File: src/rtl/spi_pkg.sv
`default_nettype none
// ============================================================================
// Module      : spi_pkg
// Description : Shared types and constants for the SPI slave front end.
// Revision    : 1.0 - initial release
// ============================================================================
package spi_pkg;

    localparam int DEF_FRAME_W = 10;
    localparam int DEF_DATA_W  = 8;

    typedef enum logic [2:0] {
        IDLE      = 3'd0,
        CHK_CMD   = 3'd1,
        WRITE     = 3'd2,
        READ_ADD  = 3'd3,
        READ_DATA = 3'd4
    } state_e;

    localparam logic [1:0] CMD_WR_ADDR = 2'b00;
    localparam logic [1:0] CMD_WR_DATA = 2'b01;
    localparam logic [1:0] CMD_RD_ADDR = 2'b10;
    localparam logic [1:0] CMD_RD_DATA = 2'b11;

endpackage
`default_nettype wire

File: src/rtl/spi_tx_serializer.sv
`default_nettype none
// ============================================================================
// Module      : spi_tx_serializer
// Description : Load-and-shift register that drives read data MSB-first on MISO.
// Revision    : 1.0 - initial release
// ============================================================================
module spi_tx_serializer import spi_pkg::*; #(
    parameter int DATA_W = DEF_DATA_W
) (
    input  logic              clk,
    input  logic              rst,
    input  logic              load_i,
    input  logic              clear_i,
    input  logic [DATA_W-1:0] data_i,
    output logic              miso_o
);

    localparam int BCNT_W = $clog2(DATA_W + 1);

    // The MSB leaves on the load edge, so only the remaining bits are held.
    logic [DATA_W-2:0] sh_q, sh_d;
    logic [BCNT_W-1:0] cnt_q, cnt_d;
    logic              miso_q, miso_d;

    always_comb begin
        sh_d   = sh_q;
        cnt_d  = cnt_q;
        miso_d = 1'b0;
        if (clear_i) begin
            sh_d  = '0;
            cnt_d = '0;
        end else if (load_i) begin
            sh_d   = data_i[DATA_W-2:0];
            cnt_d  = BCNT_W'(DATA_W - 1);
            miso_d = data_i[DATA_W-1];
        end else if (cnt_q != '0) begin
            miso_d = sh_q[DATA_W-2];
            sh_d   = sh_q << 1;
            cnt_d  = cnt_q - BCNT_W'(1);
        end
    end

    always_ff @(posedge clk or posedge rst) begin
        if (rst) begin
            sh_q   <= '0;
            cnt_q  <= '0;
            miso_q <= 1'b0;
        end else begin
            sh_q   <= sh_d;
            cnt_q  <= cnt_d;
            miso_q <= miso_d;
        end
    end

    assign miso_o = miso_q;

endmodule
`default_nettype wire

File: src/rtl/spi_slave_fsm.sv
`default_nettype none
// ============================================================================
// Module      : spi_slave_fsm
// Description : SPI slave FSM: deserialises command frames for the RAM and
//               returns read data on MISO.
// Revision    : 1.0 - initial release
// ============================================================================
module spi_slave_fsm import spi_pkg::*; #(
    parameter int FRAME_W = DEF_FRAME_W,
    parameter int DATA_W  = DEF_DATA_W
) (
    input  logic               clk,
    input  logic               rst,
    input  logic               SS_n,
    input  logic               MOSI,
    output logic               MISO,
    output logic [FRAME_W-1:0] rx_data,
    output logic               rx_valid,
    input  logic [DATA_W-1:0]  tx_data,
    input  logic               tx_valid
);

    localparam int              CNT_W    = $clog2(FRAME_W + 1);
    localparam logic [CNT_W-1:0] CNT_LAST = CNT_W'(FRAME_W - 1);
    localparam logic [CNT_W-1:0] CNT_FULL = CNT_W'(FRAME_W);

    state_e             state_q;
    logic [CNT_W-1:0]   cnt_q;
    logic [FRAME_W-2:0] shift_q;
    logic [FRAME_W-1:0] rx_data_q;
    logic               rx_valid_q;
    logic               rd_addr_held_q;
    logic               tx_done_q;

    logic [FRAME_W-1:0] frame_d;
    logic [1:0]         cmd_d;
    logic               tx_load;
    logic               tx_clear;

    assign frame_d = {shift_q, MOSI};
    assign cmd_d   = frame_d[FRAME_W-1 -: 2];

    // One read-data response per frame, accepted only once the frame strobe is gone.
    assign tx_load  = (state_q == READ_DATA) && (cnt_q == CNT_FULL) && !rx_valid_q
                      && !tx_done_q && tx_valid && !SS_n;
    assign tx_clear = SS_n && (state_q != IDLE);

    always_ff @(posedge clk or posedge rst) begin
        if (rst) begin
            state_q        <= IDLE;
            cnt_q          <= '0;
            shift_q        <= '0;
            rx_data_q      <= '0;
            rx_valid_q     <= 1'b0;
            rd_addr_held_q <= 1'b0;
            tx_done_q      <= 1'b0;
        end else begin
            rx_valid_q <= 1'b0;
            if (tx_clear) begin
                state_q   <= IDLE;
                cnt_q     <= '0;
                tx_done_q <= 1'b0;
            end else begin
                case (state_q)
                    IDLE: begin
                        if (!SS_n) begin
                            state_q <= CHK_CMD;
                        end
                    end
                    CHK_CMD: begin
                        shift_q   <= {{(FRAME_W-2){1'b0}}, MOSI};
                        cnt_q     <= CNT_W'(1);
                        tx_done_q <= 1'b0;
                        if (!MOSI) begin
                            state_q <= WRITE;
                        end else if (rd_addr_held_q) begin
                            state_q <= READ_DATA;
                        end else begin
                            state_q <= READ_ADD;
                        end
                    end
                    WRITE, READ_ADD, READ_DATA: begin
                        // Counter saturates at a full frame; later bits are dropped.
                        if (cnt_q < CNT_FULL) begin
                            shift_q <= frame_d[FRAME_W-2:0];
                            cnt_q   <= cnt_q + CNT_W'(1);
                            if (cnt_q == CNT_LAST) begin
                                rx_data_q  <= frame_d;
                                rx_valid_q <= 1'b1;
                                if (cmd_d == CMD_RD_ADDR) begin
                                    rd_addr_held_q <= 1'b1;
                                end else if (cmd_d == CMD_RD_DATA) begin
                                    rd_addr_held_q <= 1'b0;
                                end
                            end
                        end
                        if (tx_load) begin
                            tx_done_q <= 1'b1;
                        end
                    end
                    default: begin
                        state_q <= IDLE;
                    end
                endcase
            end
        end
    end

    spi_tx_serializer #(
        .DATA_W (DATA_W)
    ) u_tx_serializer (
        .clk     (clk),
        .rst     (rst),
        .load_i  (tx_load),
        .clear_i (tx_clear),
        .data_i  (tx_data),
        .miso_o  (MISO)
    );

    assign rx_data  = rx_data_q;
    assign rx_valid = rx_valid_q;

endmodule
`default_nettype wire

File: config.mk
export PLATFORM = ihp-sg13g2
export DESIGN_NAME = spi_slave_fsm
export DESIGN_NICKNAME = d
export VERILOG_FILES = /design/src/rtl/spi_pkg.sv /design/src/rtl/spi_tx_serializer.sv /design/src/rtl/spi_slave_fsm.sv
export SDC_FILE = /design/constraint.sdc
export NUM_CORES = 1
export LEC_CHECK = 0
export BUFFER_PORTS_ARGS = -buffer_cell sg13g2_buf_1
export CAP_MARGIN = 0
export CORE_AREA = 18 18 102 105
export DETAILED_ROUTE_END_ITERATION = 7
export DIE_AREA = 0 0 120 123
export MAX_ROUTING_LAYER = Metal4
export PLACE_DENSITY_LB_ADDON = 0.05
export SLEW_MARGIN = 20
export SYNTH_ARGS = -nofsm -noshare
export SYNTH_HDL_FRONTEND = slang
export SYNTH_SLANG_ARGS = --single-unit
File: constraint.sdc
create_clock -name clk -period 1 [get_ports clk]
set_input_delay 0 -clock clk [delete_from_list [all_inputs] [get_ports clk]]
set_output_delay 0 -clock clk [all_outputs]
set_load 0.1 [all_outputs]
---- Yosys cells after proc, flatten, opt, wreduce, memory -nomap -nowiden ----
Index checks and enable logic that the tools add are counted.
W data, S select, Z words.
operators by class
  multiplexer cells ....................... 28
  divide/modulo/power cells ............... 0
  order comparisons ....................... 1
  bitwise logic cells ..................... 1
  eq/ne operators ......................... 13
  reductions and logical operators ........ 23
  add/sub/neg operators ................... 2
  $mul .................................... 0
  shift operators ......................... 0
operator list
  operator               number
  $mux W7                3
  $mux W4                5
  $pmux W9 S2            1
  $mux W3                4
  $mux W1                11
  $mux W9                1
  $ne A3 B3 Y1 const B   3
  $pmux W3 S3            1
  $reduce_bool A3 Y1     3
  $eq A4 B4 Y1 const B   2
  $pmux W4 S2            1
  $eq A3 B2 Y1 const B   2
  $logic_and A1 B1 Y1    6
  $reduce_and A2 Y1      3
  $reduce_and A5 Y1      1
  $add A4 B1 Y4 const B  1
  $eq A2 B2 Y1 const B   2
  $lt A4 B4 Y1 const B   1
  $ne A2 B2 Y1 const B   2
  $reduce_and A4 Y1      1
  $reduce_bool A2 Y1     2
  $reduce_bool A4 Y1     1
  $sub A4 B1 Y4 const B  1
  $eq A3 B1 Y1 const B   1
  other kinds (7)        9
word-level totals
  input port bits ......................... 13
  ROM bits ................................ 0
  memories ................................ 0
  RAM bits ................................ 0
  logic and storage cells ................. 78
  register bits ........................... 41
  bits in latches ......................... 0
  output and inout bits ................... 12

---- Depth between registers and ports, before layout ----
Gate-level depths: netlist (run 1).
  depth in word-level cells ............... 9
  mapped depth ............................ 7
  mapped depth without buffers ............ 5

---- Cells and area by module ----
Synthesis (run 1) repeated with hierarchy kept, for this count alone.
unflattened totals
  cells, all modules ...................... 192
  area, all modules ....................... 3573.9 um^2
modules (own cells, without submodules)
  module             sequential area each (um^2)  area an instance (um^2)  instances  cells each
  spi_slave_fsm      1420.7                       2449.1                   1          130
  spi_tx_serializer  587.9                        1124.9                   1          62

---- Worst setup path after synthesis (run 1) ----
No wires, ideal clock.
  path kind ............................... register to register
  from .................................... register rx_valid_q (netlist: rx_valid)
  to ...................................... register u_tx_serializer.sh_q[0]
  required time ........................... 0.881 ns
  library setup time ...................... 0.119 ns
  setup slack ............................. -0.265 ns
  path buffers ............................ 1
  stages on the path, launching flop included .. 6
  arrival time ............................ 1.146 ns
  period minus slack after synthesis ...... 1.265 ns
  path through ............................ dfrbpq_1 nor4_1 and4_2 buf_1 nor3_1 a21o_1
between the ends
  word-level cells in the longest chain between the ends .. 7
  elaborated cells between the ends (all ways) .. 8
  those cells by class .................... mux (2); reduce/logical (6)
ends and longest elaborated chain
  item                                   line                     text
  from (decl)                            spi_slave_fsm.sv:31      logic rx_valid_q;
  from (signal assigned)                 spi_slave_fsm.sv:54      rx_valid_q <= 1'b0;
  from (signal assigned)                 spi_slave_fsm.sv:58      rx_valid_q <= 1'b0;
  from (signal assigned)                 spi_slave_fsm.sv:89      rx_valid_q <= 1'b1;
  $logic_not A1 Y1 (*)                   spi_slave_fsm.sv:44      assign tx_load = (state_q == READ_DATA) && (cnt_q == CNT_FULL) && !rx_valid_q
  $logic_and A1 B1 Y1 (*)                spi_slave_fsm.sv:44
  $logic_and A1 B1 Y1 (*) (3 in series)  spi_slave_fsm.sv:45      && !tx_done_q && tx_valid && !SS_n;
  $mux W7                                spi_tx_serializer.sv:32  end else if (load_i) begin
  $mux W7                                spi_tx_serializer.sv:29  if (clear_i) begin
  to (signal assigned)                   spi_tx_serializer.sv:45  sh_q <= '0;
  to (signal assigned)                   spi_tx_serializer.sv:49  sh_q <= sh_d;
  to (decl)                              spi_tx_serializer.sv:21  logic [DATA_W-2:0] sh_q, sh_d;
Every way passes the cells marked *; elsewhere a longest branch is shown, timed or not.
A chain may end at the register's enable or synchronous reset.

---- Worst setup path after layout (run 1) ----
  from .................................... register state_q[0]
  to ...................................... register shift_q[6]
between the ends
  word-level cells in the longest chain between the ends .. 4
  elaborated cells between the ends (all ways) .. 12
  those cells by class .................... eq/ne (5); mux (1); bitwise (1); reduce/logical (5)
ends and longest elaborated chain
  item                                                            line                                      text
  from (decl)                                                     spi_slave_fsm.sv:27                       state_e state_q;
  from (signal assigned)                                          spi_slave_fsm.sv:50                       state_q <= IDLE;
  from (signal assigned)                                          spi_slave_fsm.sv:60                       state_q <= IDLE;
  from (signal assigned)                                          spi_slave_fsm.sv:67                       state_q <= CHK_CMD;
  $eq A3 B3 Y1, or another cell as far along                      spi_slave_fsm.sv:64                       case (state_q)
  $reduce_or A3 Y1 / $logic_and A1 B1 Y1 (equally long branches)  spi_slave_fsm.sv:64, spi_slave_fsm.sv:46
  $ne A2 B2 Y1 (no line), or another cell as far along            -
  $reduce_and A3 Y1 (no line)                                     -
  to (signal assigned)                                            spi_slave_fsm.sv:71                       shift_q <= {{(FRAME_W-2){1'b0}}, MOSI};
  to (signal assigned)                                            spi_slave_fsm.sv:85                       shift_q <= frame_d[FRAME_W-2:0];
  to (decl)                                                       spi_slave_fsm.sv:29                       logic [FRAME_W-2:0] shift_q;
Parallel ways exist; a longest one is shown, timed or not.

==> results of run 1 <==
-- routing by layer --
layer	global-route usage, %	vias to the layer above
Metal2	16.7	779
Metal1	-	896
Metal4	0	0
Metal5	-	-
Metal3	9.05	37
-- cells in the final DEF, fill, tap and decap left out, types with 2 or more instances in the layout --
cell type      netlist  final
buf_1                5     56
dfrbpq_1            41     35
inv_1               16     23
o21ai_1             19     19
mux2_1              18     18
nor2_1              20     17
nand2_1             15     13
buf_4                0     13
nor3_1              14     12
a22oi_1             11     11
a21oi_1             10     10
buf_2                4     10
dlygate4sd3_1        0      8
buf_8                0      8
dfrbpq_2             0      6
nor3_2               2      4
nor2b_1              7      4
nor2_2               0      3
nor2b_2              0      3
nand2_2              0      2
or2_1                2      2
nand3b_1             2      2
-- layout make-up --
class | instances | area share (%)
clock buffers | 9 | 2.87
clock inverters | 7 | 0.836
inverters | 16 | 1.91
multi-input cells | 130 | 30.9
flip-flops and latches | 41 | 44.3
repair buffers | 86 | 19.2
-- flip-flops by register name (all words and copies together) (netlist names) --
register,count
tx_done_q,1
shift_q,9
state_q,3
u_tx_serializer.miso_o,1
u_tx_serializer.sh_q,7
rx_data,10
u_tx_serializer.cnt_q,4
rx_valid,1
rd_addr_held_q,1
cnt_q,4
-- cell families after synthesis --
| kind of cell | count (synthesis) |
|---|---|
| simple gates | 69 |
| mux | 19 |
| flops | 41 |
| buf+inv | 26 |
| compound gates | 42 |
-- worst max path at each step --
stage                     cells after the start                     end                    from
after floorplan                               6    cnt_q[1]$_DFFE_PP0P_  state_q[2]$_DFFE_PP0P_
after global placement                        5  rx_data[4]$_DFFE_PP0P_    cnt_q[3]$_DFFE_PP0P_
after detailed placement                      7  shift_q[6]$_DFFE_PP0P_  state_q[0]$_DFFE_PP0P_
after CTS                                     6    cnt_q[1]$_DFFE_PP0P_  state_q[1]$_DFFE_PP0P_
after global routing                          6    cnt_q[2]$_DFFE_PP0P_  state_q[1]$_DFFE_PP0P_
final                                         5  shift_q[6]$_DFFE_PP0P_  state_q[0]$_DFFE_PP0P_
-- where the power goes --
part	total, mW	internal (mW)	switching (mW)
clock	0.727	0.351	0.376
sequential	2.28	2.26	0.0217
combinational	0.303	0.152	0.151
-- critical path: cells and delay by family, from the launching register on --
family                 cells  cell delay, ns
AOI/OAI and AO/OA          2            0.31
buffers and inverters      1            0.19
DFF                        1            0.20
and+or+nand+nor            1            0.04
muxes                      1            0.15
-- through the flow --
step,util [%],area (um^2),TNS (ns),hold WS (ns)
floorplan,-,3600,-0.493,0.0587
global placement,58.1,4040,-0.222,0.166
detailed placement,58.1,4040,-0.414,0.171
CTS,64.1,4450,-0.00297,0.0184
global route,65.6,4560,-1.33,0.0293
finish,65.6,4560,-0.0935,0.0232
-- timing repair --
| item | CTS | global route |
|---|---|---|
| hold buffers | 8 | 0 |
| endpoints found under the setup margin | 28 | 35 |
| setup buffers | 11 | 3 |
| pin swaps | 8 | 13 |
| resized for setup | 11 | 17 |
| hold endpoints to repair | 8 | 0 |
| gates cloned | 0 | 0 |
==> metrics, run 1 <==
Metal3 Wirelength=roughly 2500 um; final hold viol count=0; min setup slack post-route=-0.0219 ns; Hold Crit Depth=2; Synth top area share=between 50 and 60%; Metal2 WL=~3700 um; Worst R2R Path Depth=5; Storage cell area=between 2000 and 2500 um^2; Crit Reg-Reg Endpoint=shift_q[6]$_DFFE_PP0P_; All-Layer GR Usage=8.62%; placed insts=251; r2r setup slk=-0.02 ns; Slew HR=about 83%; Seq/Total Area, Yosys=56.3%; # port buffers=24; Hold Path End=shift_q[0]$_DFFE_PP0P_; layout cell share with drive strength beyond 1=18.3%; tap cell count=0; Reg clk slew, reported paths=0.05 ns; Setup CP Type=reg -> reg; post-synthesis mux area share=about a tenth; CTS tree=done; Leak=roughly 180 nW; Simple-Gate Fraction of Synth Area=16.8%; Metal4 wire length=116 um; setup violators final=11; top achievable clock speed=between 900 and 1000 MHz; ANT nets after route=0; fin nets=297; drt total wl=6370 um; die span in y=approximately 120 um; largest net degree at the start of global routing=9; Pwr Total=3.31 mW; crit path cell chain=nor2_2 -> mux2_2 -> a221oi_1 -> buf_2 -> a22oi_1; WL/cell=around 22 um; synthesis warning total=1; Detailed Place HPWL=4680 um; cts bufs inserted=9; first-pass GRT wire length=between 10000 and 15000 um; worst hold start=MOSI; clock sinks=between 40 and 50; Mapped Area=around 3600 um^2; Req. time, crit path=around 1.1 ns; core area=~6900 um^2; most frequent cell after synthesis=dfrbpq_1; routed vias=between 1500 and 2000; Syn Inst Count=197; # Max-Cap Violations=0; vias in the first global route=1761; gr ovfl total=0; DRT Pass-1 Iters=4; Slew Limit Fails=0; Placer Congestion=0.561; Synth top cells by count=dfrbpq_1, nor2_1, o21ai_1; Worst Skew=about 0.0048 ns; DRC=0; CP endpoint kind=flip-flop; Hold/Removal Path Class=in -> reg; crit start category=flip-flop; top_reg_cell synth=dfrbpq_1; area occupied by multi-input gates=about 1400 um^2; fin crit share=102%; Worst path max stage delay=roughly 0.21 ns; failing checks=setup timing; unrepaired setup endpoints after global routing=yes; # diodes=0; max-fanout violation count=0; compound-cell area share of the yosys netlist=11.5%; crit path DAT=1.12 ns; slowest library cell on the worst path=a221oi_1; DR top layer=Metal4; synthesis-to-finish area growth=27.8%; iteration-0 DRC count of the detailed router=63; worst vdd ir=5930 uV; largest family of logic cells by synthesized area=simple AND/OR/NAND/NOR gates; CP max FO=8; Netlist cell types=26; Synth Register Bits=between 40 and 50; Initial Utilization=slightly above 50%; Reg-to-Reg Start=state_q[0]$_DFFE_PP0P_; worst-case clock buffer depth=2; XOR/XNOR Fraction of Synth Area=0%; post-layout instance count excluding filler cells=289; antenna violations before repair=0; setup slack after placement=-0.0503 ns; filler instances=around 340; floorplan row count=22; Root Driver=buf_4; ranking of synthesized cells by area=dfrbpq_1, mux2_1, o21ai_1; htree depth=3; via/cell ratio=5.92; io pins=25; syn nets=210; worst-skew pair later-pin latency=0.23 ns; post-synth top area cell=dfrbpq_1; Post-Syn Area per Cell=18.1 um^2; status=complete, but fails checks; Die X=~120 um; Power Density=726 nW/um^2; fin crit period=1.02 ns; die area=between 10000 and 15000 um^2; Slew @ Worst Pin=between 0.4 and 0.5 ns
Note: power is estimated with default switching activity, not from simulation.
==> run 2: changes to the inputs <==
Settings changed: CORE_AREA 18 18 102 105 to 18 18 96 99, DIE_AREA 0 0 120 123 to 0 0 114 117.
Clock period 1 ns to 1.2 ns, I/O delays scaled along.
==> metrics, run 2 (synthesized netlist as in run 1, its figures left out) <==
status=finished, final reports clean; ANT nets after route=0; # diodes=0; Slew @ Worst Pin=0.421 ns; top achievable clock speed=roughly 860 MHz; worst-skew pair later-pin latency=about 0.23 ns; iteration-0 DRC count of the detailed router=87; crit start category=flip-flop; via/cell ratio=about 5.9; Power Density=651 nW/um^2; # Max-Cap Violations=0; Leak=approximately 150 nW; crit path DAT=approximately 1.3 ns; Final TNS setup=0 ns; Slew Limit Fails=0; Initial Utilization=roughly 58%; core area=6170 um^2; layout cell share with drive strength beyond 1=7.98%; fin crit period=1.17 ns; htree depth=3; Hold Path End=rx_data[0]$_DFFE_PP0P_; All-Layer GR Usage=a little under a tenth; setup slack after placement=between 0.07 and 0.08 ns; vias in the first global route=1654; unrepaired setup endpoints after global routing=no; Final Util=between 60% and 70%; # port buffers=24; gr ovfl total=0; die area=13300 um^2; Worst Skew=roughly 0.0056 ns; io pins=25; Slew HR=~83%; Reg clk slew, reported paths=0.05 ns; Die X=114 um; Req. time, crit path=between 1 and 1.5 ns; commonest cells after routing, fill and taps aside=buf_1, dfrbpq_1, inv_1; Reg-to-Reg Start=cnt_q[1]$_DFFE_PP0P_; setup violators final=0; drt total wl=approximately 6000 um; max-fanout violation count=0; first-pass GRT wire length=10100 um; Largest register FFs=10; worst hold start=MOSI; largest net degree at the start of global routing=9; CP max FO=7; min setup slack post-route=around 0.033 ns; r2r setup slk=between 0.03 and 0.04 ns; tap cell count=0; DRT Pass-1 Iters=4; CP endpoint kind=flip-flop; worst vdd ir=roughly 5300 uV; leading cell type in the layout, fill and taps excluded=buf_1; Detailed Place HPWL=4520 um; Placer Congestion=~0.56; Storage cell area=about 2000 um^2; DRC=0; Root Driver=buf_4; antenna violations before repair=0; filler instances=between 300 and 400; CTS tree=done; Worst R2R Path Depth=6; final hold viol count=0; die span in y=approximately 120 um; fin crit share=~97%; Setup CP Type=reg -> reg; floorplan row count=21; Hold Crit Depth=2; fin nets=~270; final hold slack=0.00849 ns; area occupied by multi-input gates=~1400 um^2; synthesis-to-finish area growth=16.2%; Hold/Removal Path Class=in -> reg; Crit Reg-Reg Endpoint=u_tx_serializer.miso_o$_DFF_PP0_; routed vias=1556; cts bufs inserted=9; worst-case clock buffer depth=2; clock sinks=41; WL/cell=between 20 and 25 um
## run 2: cell count changes in the layout (fill, tap and decap cells not counted), sizes merged
cell and delta:
buf -26
## run 2: layout make-up
cell class	count	share of cell area, %
clock buffers	9	3.15
clock inverters	7	0.919
multi-input cells	130	32.7
repair buffers	60	12.7
inverters	16	2.10
flip-flops and latches	41	48.5
## run 2: metrics by stage
| step | cell area (um^2) | cells | total power, mW |
|---|---|---|---|
| CTS | 4130 | 261 | 2.70 |
| global placement | 3830 | 237 | 2.08 |
| floorplan | 3570 | 197 | 2.02 |
| global route | 4150 | 263 | 2.79 |
| finish | 4150 | 263 | 2.70 |
| detailed placement | 3830 | 237 | 2.08 |
## run 2: how the worst max path moves through the flow
| stage | start | to | slack, ns | depth (start not counted) |
|---|---|---|---|---|
| 3_5_place_dp | cnt_q[1]$_DFFE_PP0P_ | u_tx_serializer.miso_o$_DFF_PP0_ | 0.08 | 6 |
| 3_3_place_gp | cnt_q[1]$_DFFE_PP0P_ | u_tx_serializer.miso_o$_DFF_PP0_ | 0.09 | 6 |
| 4_1_cts | cnt_q[1]$_DFFE_PP0P_ | u_tx_serializer.miso_o$_DFF_PP0_ | 0.06 | 6 |
| 2_1_floorplan | rx_valid$_DFF_PP0_ | u_tx_serializer.sh_q[0]$_DFFE_PP0P_ | 0.06 | 5 |
| 6_report | cnt_q[1]$_DFFE_PP0P_ | u_tx_serializer.miso_o$_DFF_PP0_ | 0.03 | 6 |
| 5_1_grt | cnt_q[1]$_DFFE_PP0P_ | u_tx_serializer.miso_o$_DFF_PP0_ | 0.005 | 6 |
## run 2: repair_timing
item                                    4_1_cts  5_1_grt
endpoints found under the hold margin         8        0
hold buffers                                  8        0
setup buffers                                 0        2
gates resized for setup                       0        2
endpoints found under the setup margin        0        7
## run 2: where the power goes
part / internal, mW / switching (mW)
registers: 1.88 / 0.0247
clock network: 0.293 / 0.322
logic: 0.0801 / 0.102
## run 2: routing by layer
| metal | routed length (um) | GRT usage [%] |
|---|---|---|
| Metal5 | 0 | - |
| Metal4 | 69 | 0.104 |
| Metal3 | 2300 | 9.25 |
| Metal2 | 3660 | 18.6 |
## run 2: worst max-delay path: stages, from the launching register on
cell and delay, ns:
dfrbpq_1 0.23, nand2_1 0.08, nor4_1 0.17, and4_2 0.29, buf_1 0.13, nand2_1 0.07, a21oi_1 0.08
==> run 3: changes to the inputs <==
Settings changed: ABC_AREA set to 1, CORE_AREA 18 18 96 99 to 18 18 101 104, DIE_AREA 0 0 114 117 to 0 0 119 122.
==> metrics, run 3 <==
status=finished, final reports clean; most frequent cell after synthesis=nand2_1; area occupied by multi-input gates=between 1000 and 1500 um^2; syn nets=roughly 260; # Max-Cap Violations=0; worst-skew pair later-pin latency=between 0.2 and 0.25 ns; post-CTS setup buffers=0; worst hold start=SS_n; Hold Path End=state_q[1]$_DFFE_PP0P_; Worst R2R Path Depth=8; Mapped Area=about 3700 um^2; die span in y=about 120 um; clock sinks=41; iteration-0 DRC count of the detailed router=60; unrepaired setup endpoints after global routing=yes; Hold/Removal Path Class=in -> reg; critical path's most frequent cell=nand2_1; routed vias=around 1600; Seq pwr share=64.8%; Crit Reg-Reg Endpoint=shift_q[6]$_DFFE_PP0P_; Crit path max-delay family=simple AND/OR/NAND/NOR gates; via/cell ratio=roughly 5.4; r2r setup slk=between 0.09 and 0.1 ns; CTS tree=done; setup slack after placement=about 0.11 ns; Leak=approximately 190 nW; io pins=25; Storage cell area=2010 um^2; post-synth top area cell=dfrbpq_1; Reg-to-Reg Start=state_q[1]$_DFFE_PP0P_; Worst path max stage delay=0.20 ns; ranking of synthesized cells by area=dfrbpq_1, nand2_1, nand3_1; sw frac=23.0%; Worst Skew=0.00468 ns; fin nets=between 300 and 400; Clk pwr share=about a fifth; antenna violations before repair=0; Combinational Power Share=between 15 and 20%; fin crit share=between 90 and 100%; vias in the first global route=1647; first-pass GRT wire length=between 9000 and 10000 um; Synth Register Bits=41; setup violators final=0; DRT Pass-1 Iters=4; Synth top area share=about 55%; Largest register FFs=10; min setup slack post-route=a little under 0.1 ns; Placer Congestion=~0.57; NetSw=~0.73 mW; Hold Crit Depth=4; Root Driver=buf_4; synthesis warning total=1; DRC=0; tap cell count=0; Setup CP Type=reg -> reg; htree depth=3; die area=14500 um^2; floorplan row count=22; top achievable clock speed=between 900 and 1000 MHz; cts bufs inserted=9; WP buf/inv=2; gr ovfl total=0; crit start category=flip-flop; core area=6870 um^2; Slew HR=between 80% and 90%; Final Util=about three fifths; filler instances=390; synthesis-to-finish area growth=13.1%; Die X=~120 um; largest net degree at the start of global routing=9; commonest cells after routing, fill and taps aside=nand2_1, dfrbpq_1, inv_1, buf_1, nand3_1; Pwr Total=3.17 mW; worst vdd ir=about 6400 uV; CP max FO=8; Slew Limit Fails=0; # port buffers=24; # diodes=0; fin crit period=around 1.1 ns; Reg clk slew, reported paths=approximately 0.050 ns; Req. time, crit path=1.31 ns; final hold viol count=0; WL/cell=around 19 um; max-fanout violation count=0; Initial Utilization=a little over half; Slew @ Worst Pin=0.434 ns; Netlist cell types=24; Detailed Place HPWL=approximately 4400 um; Synth top cells by count=nand2_1, dfrbpq_1, inv_1; layout cell share with drive strength beyond 1=9.63%; worst-case clock buffer depth=2; drt total wl=~5800 um; crit path cell chain=nor2_2 -> nand2_1 -> nand2_1 -> nand2_1 -> inv_1 -> buf_4 -> nand3_1 -> nand2_1; Post-Syn Area per Cell=roughly 15 um^2; top_reg_cell synth=dfrbpq_1; All-Layer GR Usage=about 8.4%; ANT nets after route=0; Syn Inst Count=245; slowest library cell on the worst path=dfrbpq_1; Seq/Total Area, Yosys=between 50% and 60%; crit path DAT=between 1 and 1.5 ns; CP endpoint kind=flip-flop; Int Pwr=2.44 mW; leading cell type in the layout, fill and taps excluded=nand2_1; Power Density=between 700 and 800 nW/um^2
-- run 3: changes by cell type after synthesis, sizes merged, moves of 5 or more --
| cell | before | now |
|---|---|---|
| a21oi | 10 | 4 |
| a22oi | 11 | 0 |
| inv | 16 | 33 |
| mux2 | 19 | 0 |
| nand2 | 15 | 83 |
| nand3 | 1 | 21 |
| nand4 | 1 | 6 |
| nor2 | 20 | 15 |
| nor2b | 7 | 2 |
| nor3 | 16 | 4 |
-- run 3: final cells by class --
class | count | area share, %
clock buffer | 9 | 3.15
clock inverter | 7 | 0.919
multi-input combinational | 164 | 33.1
sequential | 41 | 48.5
inverter | 33 | 4.60
timing repair buffer | 47 | 9.76
-- run 3: how the worst max path moves through the flow --
stage / start / to / slack (ns) / cells past startpoint
after floorplan: rx_valid$_DFF_PP0_ / u_tx_serializer.sh_q[0]$_DFFE_PP0P_ / 0.09 / 7
after global placement: state_q[0]$_DFFE_PP0P_ / cnt_q[0]$_DFFE_PP0P_ / 0.13 / 9
after detailed placement: state_q[1]$_DFFE_PP0P_ / rx_data[9]$_DFFE_PP0P_ / 0.11 / 8
after CTS: state_q[1]$_DFFE_PP0P_ / rx_data[3]$_DFFE_PP0P_ / 0.1 / 8
after global routing: state_q[1]$_DFFE_PP0P_ / cnt_q[0]$_DFFE_PP0P_ / -0.01 / 9
final: state_q[1]$_DFFE_PP0P_ / shift_q[6]$_DFFE_PP0P_ / 0.1 / 8
-- run 3: per-layer routing --
layer | up-vias | wire (um) | track usage, %
Metal1 | 914 | - | -
Metal2 | 697 | 3200 | 15.2
Metal3 | 14 | 2540 | 9.49
Metal4 | 0 | 68 | 0
Metal5 | - | 0 | -
-- run 3: cell families (layout without fill, tap and decap cells) --
| group | Yosys count | count (layout) | synth area share, % |
|---|---|---|---|
| simple gates | 137 | 137 | 30.1 |
| compound gates | 24 | 24 | 6.09 |
| flops | 41 | 41 | 54.8 |
| xor+xnor | 3 | 3 | 1.19 |
| buf+inv | 40 | 96 | 7.83 |
-- run 3: repair_timing --
action / 4_1_cts / 5_1_grt
endpoints found under the setup margin: 0 / 9
hold buffers: 3 / 0
hold endpoints to repair: 3 / 0
gates resized for setup: 0 / 4
-- run 3: worst reg2reg max path: cells and delay by family (launching register included) --
kind | cells | stage delay (ns)
buffers and inverters | 2 | 0.27
flip-flops | 1 | 0.20
AND/OR/NAND/NOR | 6 | 0.51
-- run 3: power groups by stage --
| stage | logic [mW] | registers (mW) | clock network [mW] |
|---|---|---|---|
| 2_1_floorplan | 0.363 | 2.08 | 0 |
| 3_3_place_gp | 0.486 | 2.07 | 0 |
| 3_5_place_dp | 0.487 | 2.07 | 0 |
| 4_1_cts | 0.496 | 2.05 | 0.637 |
| 5_1_grt | 0.557 | 2.06 | 0.691 |
| 6_report | 0.499 | 2.05 | 0.618 |
-- run 3: stage by stage --
stage	area [um^2]	setup TNS [ns]	instances	hold slack [ns]
after floorplan	3660	0	245	0.0994
after global routing	4140	-0.0237	301	0.0135
after detailed placement	3910	0	282	0.172
after CTS	4130	0	301	0.0116
final	4140	0	301	0.0182
after global placement	3910	0	282	0.171
